$ cat src/rtl/alu_share_arb.sv
// rtl/alu_share_arb.sv - two-requester round-robin front end for a shared combinational ALU
module alu_share_arb #(
  parameter int WIDTH = 16
) (
  input  logic             clk,
  input  logic             rst,
  input  logic             req0_valid,
  input  logic [4:0]       req0_aluOp,
  input  logic [1:0]       req0_last2Bits,
  input  logic [WIDTH-1:0] req0_A,
  input  logic [WIDTH-1:0] req0_B,
  output logic             req0_gnt,
  input  logic             req1_valid,
  input  logic [4:0]       req1_aluOp,
  input  logic [1:0]       req1_last2Bits,
  input  logic [WIDTH-1:0] req1_A,
  input  logic [WIDTH-1:0] req1_B,
  output logic             req1_gnt,
  output logic [4:0]       alu_aluOp,
  output logic [1:0]       alu_last2Bits,
  output logic [WIDTH-1:0] alu_A,
  output logic [WIDTH-1:0] alu_B,
  input  logic [WIDTH-1:0] alu_out,
  input  logic             alu_err,
  output logic             resp_valid,
  output logic             resp_id,
  output logic [WIDTH-1:0] resp_data,
  output logic             resp_err,
  input  logic             resp_ready,
  output logic             busy
);

  typedef enum logic [1:0] {
    IDLE = 2'd0,
    EXEC = 2'd1,
    RESP = 2'd2
  } state_t;

  state_t           state_q, state_d;
  logic             ptr_q;
  logic [4:0]       op_q, op_d;
  logic [1:0]       l2_q, l2_d;
  logic [WIDTH-1:0] a_q, a_d;
  logic [WIDTH-1:0] b_q, b_d;
  logic             id_q;
  logic [WIDTH-1:0] resp_data_q;
  logic             resp_err_q;
  logic             grant_any;
  logic             grant_sel;

  // Arbitration: a lone requester always wins, contention is settled by the pointer
  always_comb begin
    grant_any = (state_q == IDLE) && !rst && (req0_valid || req1_valid);
    grant_sel = (req0_valid && req1_valid) ? ptr_q : req1_valid;
    op_d      = grant_sel ? req1_aluOp     : req0_aluOp;
    l2_d      = grant_sel ? req1_last2Bits : req0_last2Bits;
    a_d       = grant_sel ? req1_A         : req0_A;
    b_d       = grant_sel ? req1_B         : req0_B;
  end

  // State register
  always_ff @(posedge clk or posedge rst) begin
    if (rst) state_q <= IDLE;
    else     state_q <= state_d;
  end

  // Next-state logic: EXEC always lasts exactly one cycle, RESP waits for the consumer
  always_comb begin
    state_d = state_q;
    case (state_q)
      IDLE:    if (grant_any) state_d = EXEC;
      EXEC:    state_d = RESP;
      RESP:    if (resp_ready) state_d = IDLE;
      default: state_d = IDLE;
    endcase
  end

  // FSM outputs; grants are suppressed while reset is held
  always_comb begin
    req0_gnt   = grant_any && !grant_sel;
    req1_gnt   = grant_any && grant_sel;
    busy       = (state_q != IDLE);
    resp_valid = (state_q == RESP);
  end

  // Latch the granted operation and hand priority to the other requester
  always_ff @(posedge clk or posedge rst) begin
    if (rst) begin
      ptr_q <= 1'b0;
      op_q  <= '0;
      l2_q  <= '0;
      a_q   <= '0;
      b_q   <= '0;
      id_q  <= 1'b0;
    end else if (grant_any) begin
      ptr_q <= ~grant_sel;
      op_q  <= op_d;
      l2_q  <= l2_d;
      a_q   <= a_d;
      b_q   <= b_d;
      id_q  <= grant_sel;
    end
  end

  // Capture the ALU result at the end of EXEC; held untouched through RESP
  always_ff @(posedge clk or posedge rst) begin
    if (rst) begin
      resp_data_q <= '0;
      resp_err_q  <= 1'b0;
    end else if (state_q == EXEC) begin
      resp_data_q <= alu_out;
      resp_err_q  <= alu_err;
    end
  end

  assign alu_aluOp     = op_q;
  assign alu_last2Bits = l2_q;
  assign alu_A         = a_q;
  assign alu_B         = b_q;
  assign resp_id       = id_q;
  assign resp_data     = resp_data_q;
  assign resp_err      = resp_err_q;

endmodule

$ cat config.mk
export PLATFORM = asap7
export DESIGN_NAME = alu_share_arb
export DESIGN_NICKNAME = d
export VERILOG_FILES = /design/src/rtl/alu_share_arb.sv
export SDC_FILE = /design/constraint.sdc
export NUM_CORES = 1
export LEC_CHECK = 0
export BUFFER_PORTS_ARGS = -buffer_cell BUFx2_ASAP7_75t_R
export CORE_AREA = 1 1 10.8 12.9
export CORNER = WC
export CTS_BUF_LIST = BUFx4_ASAP7_75t_R
export CTS_CLUSTER_SIZE = 30
export DETAILED_ROUTE_END_ITERATION = 16
export DIE_AREA = 0 0 11.8 13.9
export HOLD_SLACK_MARGIN = 2.0
export PLACE_DENSITY = 0.76
export SLEW_MARGIN = 20
export SYNTH_ARGS = -nofsm -noshare
export SYNTH_HDL_FRONTEND = slang
export SYNTH_SLANG_ARGS = --single-unit
$ cat constraint.sdc
# times in ps, capacitances in fF
create_clock -name clk -period 340 [get_ports clk]
set_input_delay 34 -clock clk [delete_from_list [all_inputs] [get_ports clk]]
set_output_delay 34 -clock clk [all_outputs]
set_load 0.5 [all_outputs]
==> results of run 1 <==
layer usage:
metal	global-route usage	up-vias	share of wire
M5	0.0560	2	0.090
M3	0.175	324	0.47
M6	0	0	0
M7	0	-	0
M2	0.169	2036	0.31
M1	-	1481	-
M4	0.0421	109	0.13
final cells by class:
cell class | count | area, um2
fillers | 550 | 44.7
repair buffers | 321 | 25.4
flip-flops and latches | 60 | 22.7
multi-input cells | 85 | 11.4
inverters | 61 | 2.71
tie cells | 60 | 2.62
well taps | 86 | 2.51
clock buffers | 10 | 1.02
clock inverters | 6 | 0.394
Yosys cell counts:
master,number
AND3x1,1
AO21x1,17
AO222x2,39
AOI21x1,2
BUFx12f,4
BUFx2,13
BUFx6f,1
DFFASRHQNx1,60
INVx1,61
NAND2x1,3
NAND2x2,1
NOR2x1,1
NOR2x2,1
OA211x2,1
OA21x2,17
OAI21x1,1
OR3x1,1
TIEHIx1,1
worst min-delay path, stage by stage:
cell and delay (ps):
BUFx2 23, BUFx2 26, AO222x2 39
cell families after synthesis:
kind of cell           Yosys count  synth area share
buffers and inverters           79             0.124
and+or+nand+nor                  8            0.0210
DFF                             60             0.584
AOI/OAI and AO/OA               77             0.270
other                            1           0.00112
registers in the layout, indices dropped and copies added (netlist names):
register / flops
state_q: 2
alu_B: 16
resp_id: 1
resp_data: 16
alu_A: 16
ptr_q: 1
alu_last2Bits: 2
resp_err: 1
alu_aluOp: 5
what timing repair did:
action                                 4_1_cts  5_1_grt
cloned                                       4        2
gates resized for setup                     22       17
setup endpoints to repair                   51       62
pin swaps                                    3        3
endpoints found under the hold margin       76       22
hold buffers                               106       22
setup buffers                                7        7
worst max-delay path by stage:
stage          cells past startpoint                   start                    end
2_1_floorplan                      6  state_q[1]$_DFFE_PP0P_   alu_A[0]$_DFFE_PP0P_
3_3_place_gp                       5  state_q[0]$_DFFE_PP0P_   alu_A[3]$_DFFE_PP0P_
3_5_place_dp                       5  state_q[0]$_DFFE_PP0P_  alu_B[13]$_DFFE_PP0P_
4_1_cts                            5  state_q[0]$_DFFE_PP0P_               req0_gnt
5_1_grt                            6  state_q[0]$_DFFE_PP0P_               req1_gnt
6_report                           5  state_q[0]$_DFFE_PP0P_               req0_gnt
power by group:
part	internal, mW	switching [mW]	total, mW
combinational	0.228	0.145	0.373
clock	0.0458	0.0570	0.103
sequential	0.278	0.0249	0.303
total	0.551	0.227	0.779
stage by stage:
stage | instances | setup slack (ps) | hold WS, ps | utilization
detailed placement | 528 | -6.79 | 69.1 | 0.490
CTS | 660 | -68.8 | 2.09 | 0.584
global route | 689 | -82.7 | 2.00 | 0.606
floorplan | 284 | -17.9 | 45.0 | -
finish | 689 | -64.8 | 9.15 | 0.606
global placement | 526 | -4.51 | 73.2 | 0.486
==> metrics.cfg, run 1 <==
[timing]
tightest_slew_ps = 124
rsz0062_at_grt = yes
fin_skew_ps = 5.66
finalMaxSlewViolations = 0
fin_ws_ps = -64.8
period_share = 1.19
fin_crit_ps = 405
finalSetupTns_ps = -1861
hold_viol = 0
max_slew_margin = 0.612
setup_viol = 46
max_freq_mhz = 2470

[outcome]
outcome = finished with violations
violations = negative setup slack

[finish]
postLayoutCellArea_um2 = 68.8
diodes = 0
layout_commonest_cell = BUFx2
drive_above_1_share = 0.663
nets = 698
mostFrequentLayoutCells = 295 x BUFx2, 60 x DFFASRHQNx1, 60 x TIEHIx1
syn_to_final_growth_pct = 76.6

[pwr]
power.total_uw = 779
max-vdd-ir-drop_mv = 5.35
total_leakage_power_nw = 706
power_density_mw_per_mm2 = 11300

[worst_setup_path]
path_buf_inv = 2
critPathMaxFanout = 2
critical_path.cell_chain = NAND2x2, NOR2x2, OA211x2, BUFx12f, BUFx6f
cp_slowest_stage_delay_ps = 109
worstPathArrival_ps = 371
cp_top_family = flip-flops
worstSetupPathType = flop to output pin
reg2reg_depth = 7
start_kind = flop
r2r_slack_ps = -47
crit_required_ps = 306
reg2reg_to = alu_A[8]$_DFFE_PP0P_
crit_slowest_cell = DFFASRHQNx1
cp-end-kind = output pin
crit-reg2reg-launch = state_q[0]$_DFFE_PP0P_

[run]
drv_cap = 0

[clocking]
h-tree-depth = 3
path_clk_slew_ps = 30
clock_path_buffers = 2
cts_tree = built
cts.sinks = 60
clock_latency_ps = 88
cts-root-buf = BUFx4
cts_buffers = 9

[drt]
antenna_left = 0
dr.pass1.iters = 4
dr_wl_m4_um = 156
drc = 0
wl_m2_um = 386
wirelength_mm = 1.24
routedWlPerCell_um = 1.80
vias = 3952
vias_per_cell = 5.74
wl_m3_um = 584
drtIter0Drc = 119

[yosys]
syn_area_per_cell_um2 = 0.173
synth_top_area_share = 0.584
ys_warn_count = 1
synth_top_area_cell = DFFASRHQNx1
netlist_area_um2 = 38.9
netlist_instances = 225
yosysSeqAreaShare = 0.584
ys_seq_elements = 60
yosys-top-cells-area = DFFASRHQNx1 58%, AO222x2 18%, INVx1 6.9%, OA21x2 4.5%, AO21x1 3.8%
post_synth_num_cell_types = 18

[placement]
place_area_um2 = 55.6
numPortBuffers = 160
gp_congestion = 0.556
place_hpwl_um = 817

[min_path]
worstHoldPathCells = 3
min_from = req0_A[5]
hold_path_class = input port to flop
holdPathEnd = alu_A[5]$_DFFE_PP0P_

[global_routing]
grt_pass1_wl_mm = 1.85
grt_overflow_total = 0
grt_pass1_vias = 3986
grt_max_degree = 25
grt_usage = 0.0893

[floorplan]
dieWidth_um = 11.8
die_y_um = 13.9
rows = 43
start_util = 0.343
pin_count = 161
fp.coreArea_um2 = 113
die_area_um2 = 164

Power figures use the tool's default switching activity.
==> run 2: changes to the inputs <==
--- a/config.mk
+++ b/config.mk
@@ -5,15 +5,16 @@
 export SDC_FILE = /design/constraint.sdc
 export NUM_CORES = 1
 export LEC_CHECK = 0
+export ABC_AREA = 1
 export BUFFER_PORTS_ARGS = -buffer_cell BUFx2_ASAP7_75t_R
-export CORE_AREA = 1 1 10.8 12.9
+export CORE_AREA = 1 1 13.5 16.1
 export CORNER = WC
 export CTS_BUF_LIST = BUFx4_ASAP7_75t_R
 export CTS_CLUSTER_SIZE = 30
 export DETAILED_ROUTE_END_ITERATION = 16
-export DIE_AREA = 0 0 11.8 13.9
+export DIE_AREA = 0 0 14.5 17.1
 export HOLD_SLACK_MARGIN = 2.0
-export PLACE_DENSITY = 0.76
+export PLACE_DENSITY = 0.71
 export SLEW_MARGIN = 20
 export SYNTH_ARGS = -nofsm -noshare
 export SYNTH_HDL_FRONTEND = slang
==> run 2 against run 1 <==
Compared with the run above:
- power is 15% higher
- hold slack worse by 6.2 ps
- critical path depth stayed put
- synthesized cell count is 120% higher
- first-iteration DRC count is 39% lower
- critical path type unchanged
- the flow still finishes with violations (negative setup slack)
==> metrics.cfg, run 2 <==
[worst_setup_path]
crit-reg2reg-launch = state_q[1]$_DFFE_PP0P_
cp-end-kind = output pin
start_kind = flop
worstPathArrival_ps = 345  ; -26 ps
crit_required_ps = 306  ; about the same
reg2reg_depth = 7  ; unchanged
cp_top_family = flip-flops
cp_slowest_stage_delay_ps = 109  ; about the same
critical_path.cell_chain = NAND2x2, NOR2x2, BUFx6f, AND2x4, BUFx6f
path_buf_inv = 2  ; unchanged
cp_common_cell = BUFx6f
reg2reg_to = alu_B[1]$_DFFE_PP0P_
worstSetupPathType = flop to output pin
crit_slowest_cell = DFFASRHQNx1
critPathMaxFanout = 4  ; +2
r2r_slack_ps = -22  ; +26 ps

[clocking]
clock_latency_ps = 89  ; +2 ps
path_clk_slew_ps = 33  ; +3 ps
cts-root-buf = BUFx4
h-tree-depth = 3  ; unchanged
cts.sinks = 60  ; unchanged
clock_path_buffers = 2  ; unchanged
cts_tree = built
cts_buffers = 9  ; unchanged

[finish]
layout_commonest_cell = BUFx2
postLayoutCellArea_um2 = 90.9  ; +32%
mostFrequentLayoutCells = 266 x BUFx2, 137 x INVx1, 79 x OAI21x1
n_fill_cell = 943  ; +71%
nets = 911  ; +31%
diodes = 0  ; unchanged
syn_to_final_growth_pct = 42.5
drive_above_1_share = 0.449  ; -0.215

[global_routing]
grt_max_degree = 61  ; +140%
grt_usage = 0.0823  ; -0.00701
grt_pass1_vias = 5262  ; +32%
grt_overflow_total = 0  ; unchanged
grt_pass1_wl_mm = 2.61  ; +41%

[drt]
vias_per_cell = 5.78  ; +0.71%
dr_wl_m4_um = 163  ; +4.5%
drc = 0  ; unchanged
dr.pass1.iters = 4  ; unchanged
wirelength_mm = 1.67  ; +34%
wl_m2_um = 611  ; +58%
drtIter0Drc = 73  ; -39%
vias = 5349  ; +35%
wl_m3_um = 807  ; +38%
antenna_left = 0  ; unchanged
routedWlPerCell_um = 1.80  ; about the same

[floorplan]
die_y_um = 17.1  ; +23%
fp.coreArea_um2 = 185  ; +63%
start_util = 0.345  ; +0.00145
die_area_um2 = 248  ; +51%
pin_count = 161  ; unchanged
dieWidth_um = 14.5  ; +23%
rows = 55  ; +28%

[yosys]
yosysMostFrequentCell = INVx1
netlist_instances = 484  ; +120%
ys_seq_elements = 60  ; unchanged
syn_area_per_cell_um2 = 0.132  ; -24%
yosys-top-cells-area = DFFASRHQNx1 36%, OAI21x1 14%, AOI211x1 11%, INVx1 9.4%, NAND2x2 9.1%
synth_ff_type = DFFASRHQNx1
synth_top_area_cell = DFFASRHQNx1
synth_top_area_share = 0.356  ; -0.228
post_synth_num_cell_types = 21  ; +3
ys_warn_count = 1  ; unchanged
ys_top_cells_by_count = 137 x INVx1, 79 x OAI21x1, 60 x DFFASRHQNx1, 40 x NAND2x2
yosysSeqAreaShare = 0.356  ; -0.228
netlist_area_um2 = 63.8  ; +64%
synthArstFlopShare = 1.00  ; unchanged

[placement]
place_hpwl_mm = 1.10  ; +35%
numPortBuffers = 160  ; unchanged
gp_congestion = 0.559  ; +0.63%
place_area_um2 = 79.6  ; +43%

[outcome]
violations = negative setup slack
outcome = finished with violations

[timing]
hold_viol = 0  ; unchanged
fin_skew_ps = 5.56  ; -0.102 ps
max_freq_mhz = 2640  ; +6.9%
max_slew_margin = 0.461  ; -0.151
rsz0062_at_grt = yes
fin_crit_ps = 379  ; -26.3 ps
setup_viol = 39  ; -15%
fin_ws_ps = -38.5  ; +26.3 ps
period_share = 1.11  ; -0.0772
finalMaxSlewViolations = 0  ; unchanged
tightest_slew_ps = 172  ; +48.3 ps

[pwr]
power_density_mw_per_mm2 = 9830  ; -13%
total_leakage_power_nw = 869  ; +23%
power.total_uw = 894  ; +15%
max-vdd-ir-drop_mv = 3.19  ; -40%

[min_path]
hold_path_class = input port to asynchronous set/reset pin

[run]
drv_cap = 0  ; unchanged

## run 2: worst max-delay path by stage
stage / endpoint / from / cells after the start / slack, ps
after CTS: req0_gnt / state_q[0]$_DFFE_PP0P_ / 5 / -49
final: req0_gnt / state_q[1]$_DFFE_PP0P_ / 5 / -39
after global routing: req0_gnt / state_q[1]$_DFFE_PP0P_ / 5 / -55
after global placement: resp_data[1]$_DFFE_PP0P_ / state_q[1]$_DFFE_PP0P_ / 4 / 15
after floorplan: alu_A[10]$_DFFE_PP0P_ / rst / 6 / 0.8
after detailed placement: resp_data[1]$_DFFE_PP0P_ / state_q[1]$_DFFE_PP0P_ / 4 / 15
## run 2: where the power goes
group | internal, mW | switching, mW | total (mW)
combinational | 0.234 | 0.269 | 0.504
sequential | 0.261 | 0.0215 | 0.283
clock | 0.0458 | 0.0611 | 0.107
total | 0.541 | 0.352 | 0.894
## run 2: cells by family after synthesis
group,synth area share
buffers and inverters,0.161
and+or+nand+nor,0.133
AOI/OAI and AO/OA,0.349
DFF,0.356
other,0.000685
## run 2: area by class of cell
class / instances / area [um2] / share of cell area
multi-input cells: 243 / 30.9 / 0.339
repair buffers: 296 / 23.8 / 0.261
flip-flops and latches: 60 / 22.7 / 0.250
inverters: 141 / 6.30 / 0.0693
well taps: 110 / 3.21 / 0.0353
tie cells: 60 / 2.62 / 0.0289
clock buffers: 10 / 1.02 / 0.0112
clock inverters: 6 / 0.394 / 0.00433
## run 2: worst min-delay path: stages
cell	delay, ps
BUFx2	29
INVx5	13
BUFx6f	67
## run 2: metal layers
metal	track usage	up-vias
M1	-	2100
M2	0.175	2798
M3	0.168	363
M4	0.0262	86
M5	0.0333	2
M6	0	0
M7	0	-
## run 2: repair_timing
item / CTS / global route
setup buffers: 11 / 4
resized for setup: 22 / 18
pin swaps: 1 / 2
hold buffers: 96 / 1
cloned: 1 / 2
endpoints found under the hold margin: 57 / 1
setup endpoints to repair: 4 / 61
## run 2: per-stage QoR
| stage | setup TNS (ps) | setup WS, ps | hold slack (ps) | utilization | std cells |
|---|---|---|---|---|---|
| CTS | -183 | -48.8 | 2.40 | 0.484 | 919 |
| detailed placement | 0 | 15.2 | 81.0 | 0.430 | 796 |
| floorplan | 0 | 0.754 | 45.0 | - | 543 |
| global placement | 0 | 14.9 | 79.6 | 0.430 | 796 |
| global route | -846 | -55.3 | 3.05 | 0.491 | 926 |
| finish | -446 | -38.5 | 2.93 | 0.491 | 926 |
==> run 3: changes to the inputs <==
--- a/config.mk
+++ b/config.mk
@@ -19,3 +19,4 @@
 export SYNTH_ARGS = -nofsm -noshare
 export SYNTH_HDL_FRONTEND = slang
 export SYNTH_SLANG_ARGS = --single-unit
+export TNS_END_PERCENT = 5
==> run 3 against run 2 <==
Compared with the run above:
- the run still ends with negative setup slack unresolved
- first-iteration DRC count decreased by 38%
- combinational power decreased by 6.5%
- non-clock buffer count decreased by 6
- power decreased by 3.7%
- routed wire length decreased by 2.6%
- register-to-register slack improved by 19 ps
- worst setup slack got worse by 5.6 ps
- critical path depth unchanged
- final cell count decreased by 0.65%
- clock skew increased by 0.061 ps
- core utilization decreased by 0.82 points
- cell area decreased by 1.7%
- critical path type unchanged
==> metrics.cfg, run 3 (same netlist as run 2, synthesis figures left out) <==
[outcome]
outcome = finished with violations
violations = negative setup slack

[worst_setup_path]
cp_slowest_stage_delay_ps = 108  ; about the same
critical_path.cell_chain = NAND2x2, NOR2x2, BUFx6f, AND2x4, BUFx6f
cp-end-kind = output pin
critPathMaxFanout = 4  ; unchanged
crit_slowest_cell = DFFASRHQNx1
start_kind = flop
cp_common_cell = BUFx6f
crit_required_ps = 306  ; about the same
worstPathArrival_ps = 350  ; +6 ps
worstSetupPathType = flop to output pin

[clocking]
cts_tree = built
clock_path_buffers = 2  ; unchanged
path_clk_slew_ps = 33  ; about the same
h-tree-depth = 3  ; unchanged
clock_latency_ps = 89  ; about the same
cts_buffers = 9  ; unchanged
cts.sinks = 60  ; unchanged
cts-root-buf = BUFx4

[drt]
wirelength_mm = 1.62  ; -2.6%
drc = 0  ; unchanged
vias = 5311  ; -0.71%
drtIter0Drc = 45  ; -38%
routedWlPerCell_um = 1.76  ; -1.9%
antenna_left = 0  ; unchanged
dr.pass1.iters = 4  ; unchanged
vias_per_cell = 5.77  ; about the same

[floorplan]
die_area_um2 = 248  ; unchanged
rows = 55  ; unchanged
die_y_um = 17.1  ; unchanged
pin_count = 161  ; unchanged
fp.coreArea_um2 = 185  ; unchanged
dieWidth_um = 14.5  ; unchanged
start_util = 0.345  ; unchanged

[finish]
diodes = 0  ; unchanged
mostFrequentLayoutCells = 269 x BUFx2, 137 x INVx1, 79 x OAI21x1
final_cell_count_no_fill = 920  ; -0.65%
n_fill_cell = 932  ; -1.2%
nets = 905  ; -0.66%
drive_above_1_share = 0.443  ; -0.00532
syn_to_final_growth_pct = 40.1
layout_commonest_cell = BUFx2

[pwr]
power_density_mw_per_mm2 = 9630  ; -2.0%
total_leakage_power_nw = 834  ; -4.1%
power.total_uw = 861  ; -3.7%
swShare = 0.399  ; +0.00573
switching_power_uw = 344  ; -2.3%
intPower_uw = 517  ; -4.6%
max-vdd-ir-drop_mv = 3.55  ; +11%
power_frac_clock = 0.124  ; +0.004
combPwrFrac = 0.547  ; -0.016
power_frac_seq = 0.329  ; +0.012

[global_routing]
grt_overflow_total = 0  ; unchanged
grt_pass1_vias = 5211  ; -0.97%
grt_usage = 0.0804  ; -0.00187
grt_max_degree = 61  ; unchanged
grt_pass1_wl_mm = 2.56  ; -2.0%

[placement]
place_hpwl_mm = 1.10  ; unchanged
place_inst = 796  ; unchanged
numPortBuffers = 160  ; unchanged
gp_congestion = 0.559  ; unchanged

[timing]
rsz0062_at_grt = yes
holdWs_ps = 3.03  ; +0.104 ps
tightest_slew_ps = 170  ; -2.31 ps
max_slew_margin = 0.469  ; +0.00723
finalSetupTns_ps = -176  ; +270 ps
finalMaxSlewViolations = 0  ; unchanged
period_share = 1.13  ; +0.0166
setup_viol = 12  ; -69%
hold_viol = 0  ; unchanged
fin_ws_ps = -44.1  ; -5.63 ps
fin_crit_ps = 384  ; +5.63 ps
max_freq_mhz = 2600  ; -1.5%
fin_skew_ps = 5.62  ; +0.0615 ps

[run]
drv_cap = 0  ; unchanged

[min_path]
hold_path_class = input port to asynchronous set/reset pin

[run 3: cell count changes in the layout (fill, tap and decap cells not counted), sizes merged]
cell	change
BUF	-6
[run 3: area by class of cell]
| cell class | count | area (um2) | share of cell area |
|---|---|---|---|
| Sequential cell | 60 | 22.7 | 0.254 |
| Timing Repair Buffer | 290 | 22.2 | 0.249 |
| Clock inverter | 6 | 0.394 | 0.00440 |
| Inverter | 141 | 6.31 | 0.0706 |
| Tie cell | 60 | 2.62 | 0.0294 |
| Tap cell | 110 | 3.21 | 0.0359 |
| Clock buffer | 10 | 1.02 | 0.0114 |
| Multi-Input combinational cell | 243 | 30.9 | 0.345 |
[run 3: repair_timing]
item                                   4_1_cts  5_1_grt
gates resized for setup                     10        6
pin swaps                                    1        1
endpoints found under the hold margin       57        1
setup buffers                                6        5
hold buffers                                96        1
setup endpoints to repair                    4       49
[run 3: per-layer routing]
layer | vias up | wire, um | global-route usage
M1 | 2088 | - | -
M2 | 2778 | 599 | 0.170
M3 | 355 | 778 | 0.163
M4 | 88 | 161 | 0.0273
M5 | 2 | 83 | 0.0333
M6 | 0 | 0 | 0
M7 | - | 0 | 0
[run 3: critical path: cells and delay by family (launching register included)]
kind / cells / cell delay (ps)
DFF: 1 / 108
and+or+nand+nor: 3 / 95
buffers and inverters: 2 / 56
[run 3: power groups by stage]
stage               sequential (mW)  clock [mW]  combinational, mW
floorplan                     0.284           0              0.323
global placement              0.287           0              0.442
detailed placement            0.288           0              0.445
CTS                           0.283       0.109              0.468
global route                  0.286       0.115              0.497
finish                        0.283       0.107              0.471
[run 3: path summary, 6_finish.rpt]
| check | depth (start not counted) | to | start | slack (ps) |
|---|---|---|---|---|
| setup / recovery | 5 | req0_gnt | state_q[1]$_DFFE_PP0P_ | -44 |
| hold / removal | 3 | alu_B[10]$_DFFE_PP0P_ | rst | 3 |
| setup reg to reg | 5 | alu_A[9]$_DFFE_PP0P_ | ptr_q$_DFFE_PP0P_ | -2 |
| hold reg to reg | 3 | alu_B[0]$_DFFE_PP0P_ | alu_B[0]$_DFFE_PP0P_ | 97 |
| max in group asynchronous | 3 | alu_B[7]$_DFFE_PP0P_ | rst | 288 |
| min in group clk | 4 | resp_data[5]$_DFFE_PP0P_ | alu_out[5] | 19 |
[run 3: per-stage QoR]
stage	setup slack, ps	instance area (um2)	util
finish	-44.1	89.4	0.483
global route	-60.9	89.4	0.483
CTS	-50.7	88.8	0.479
detailed placement	15.2	79.6	0.430
global placement	14.9	79.6	0.430
floorplan	0.754	66.4	-
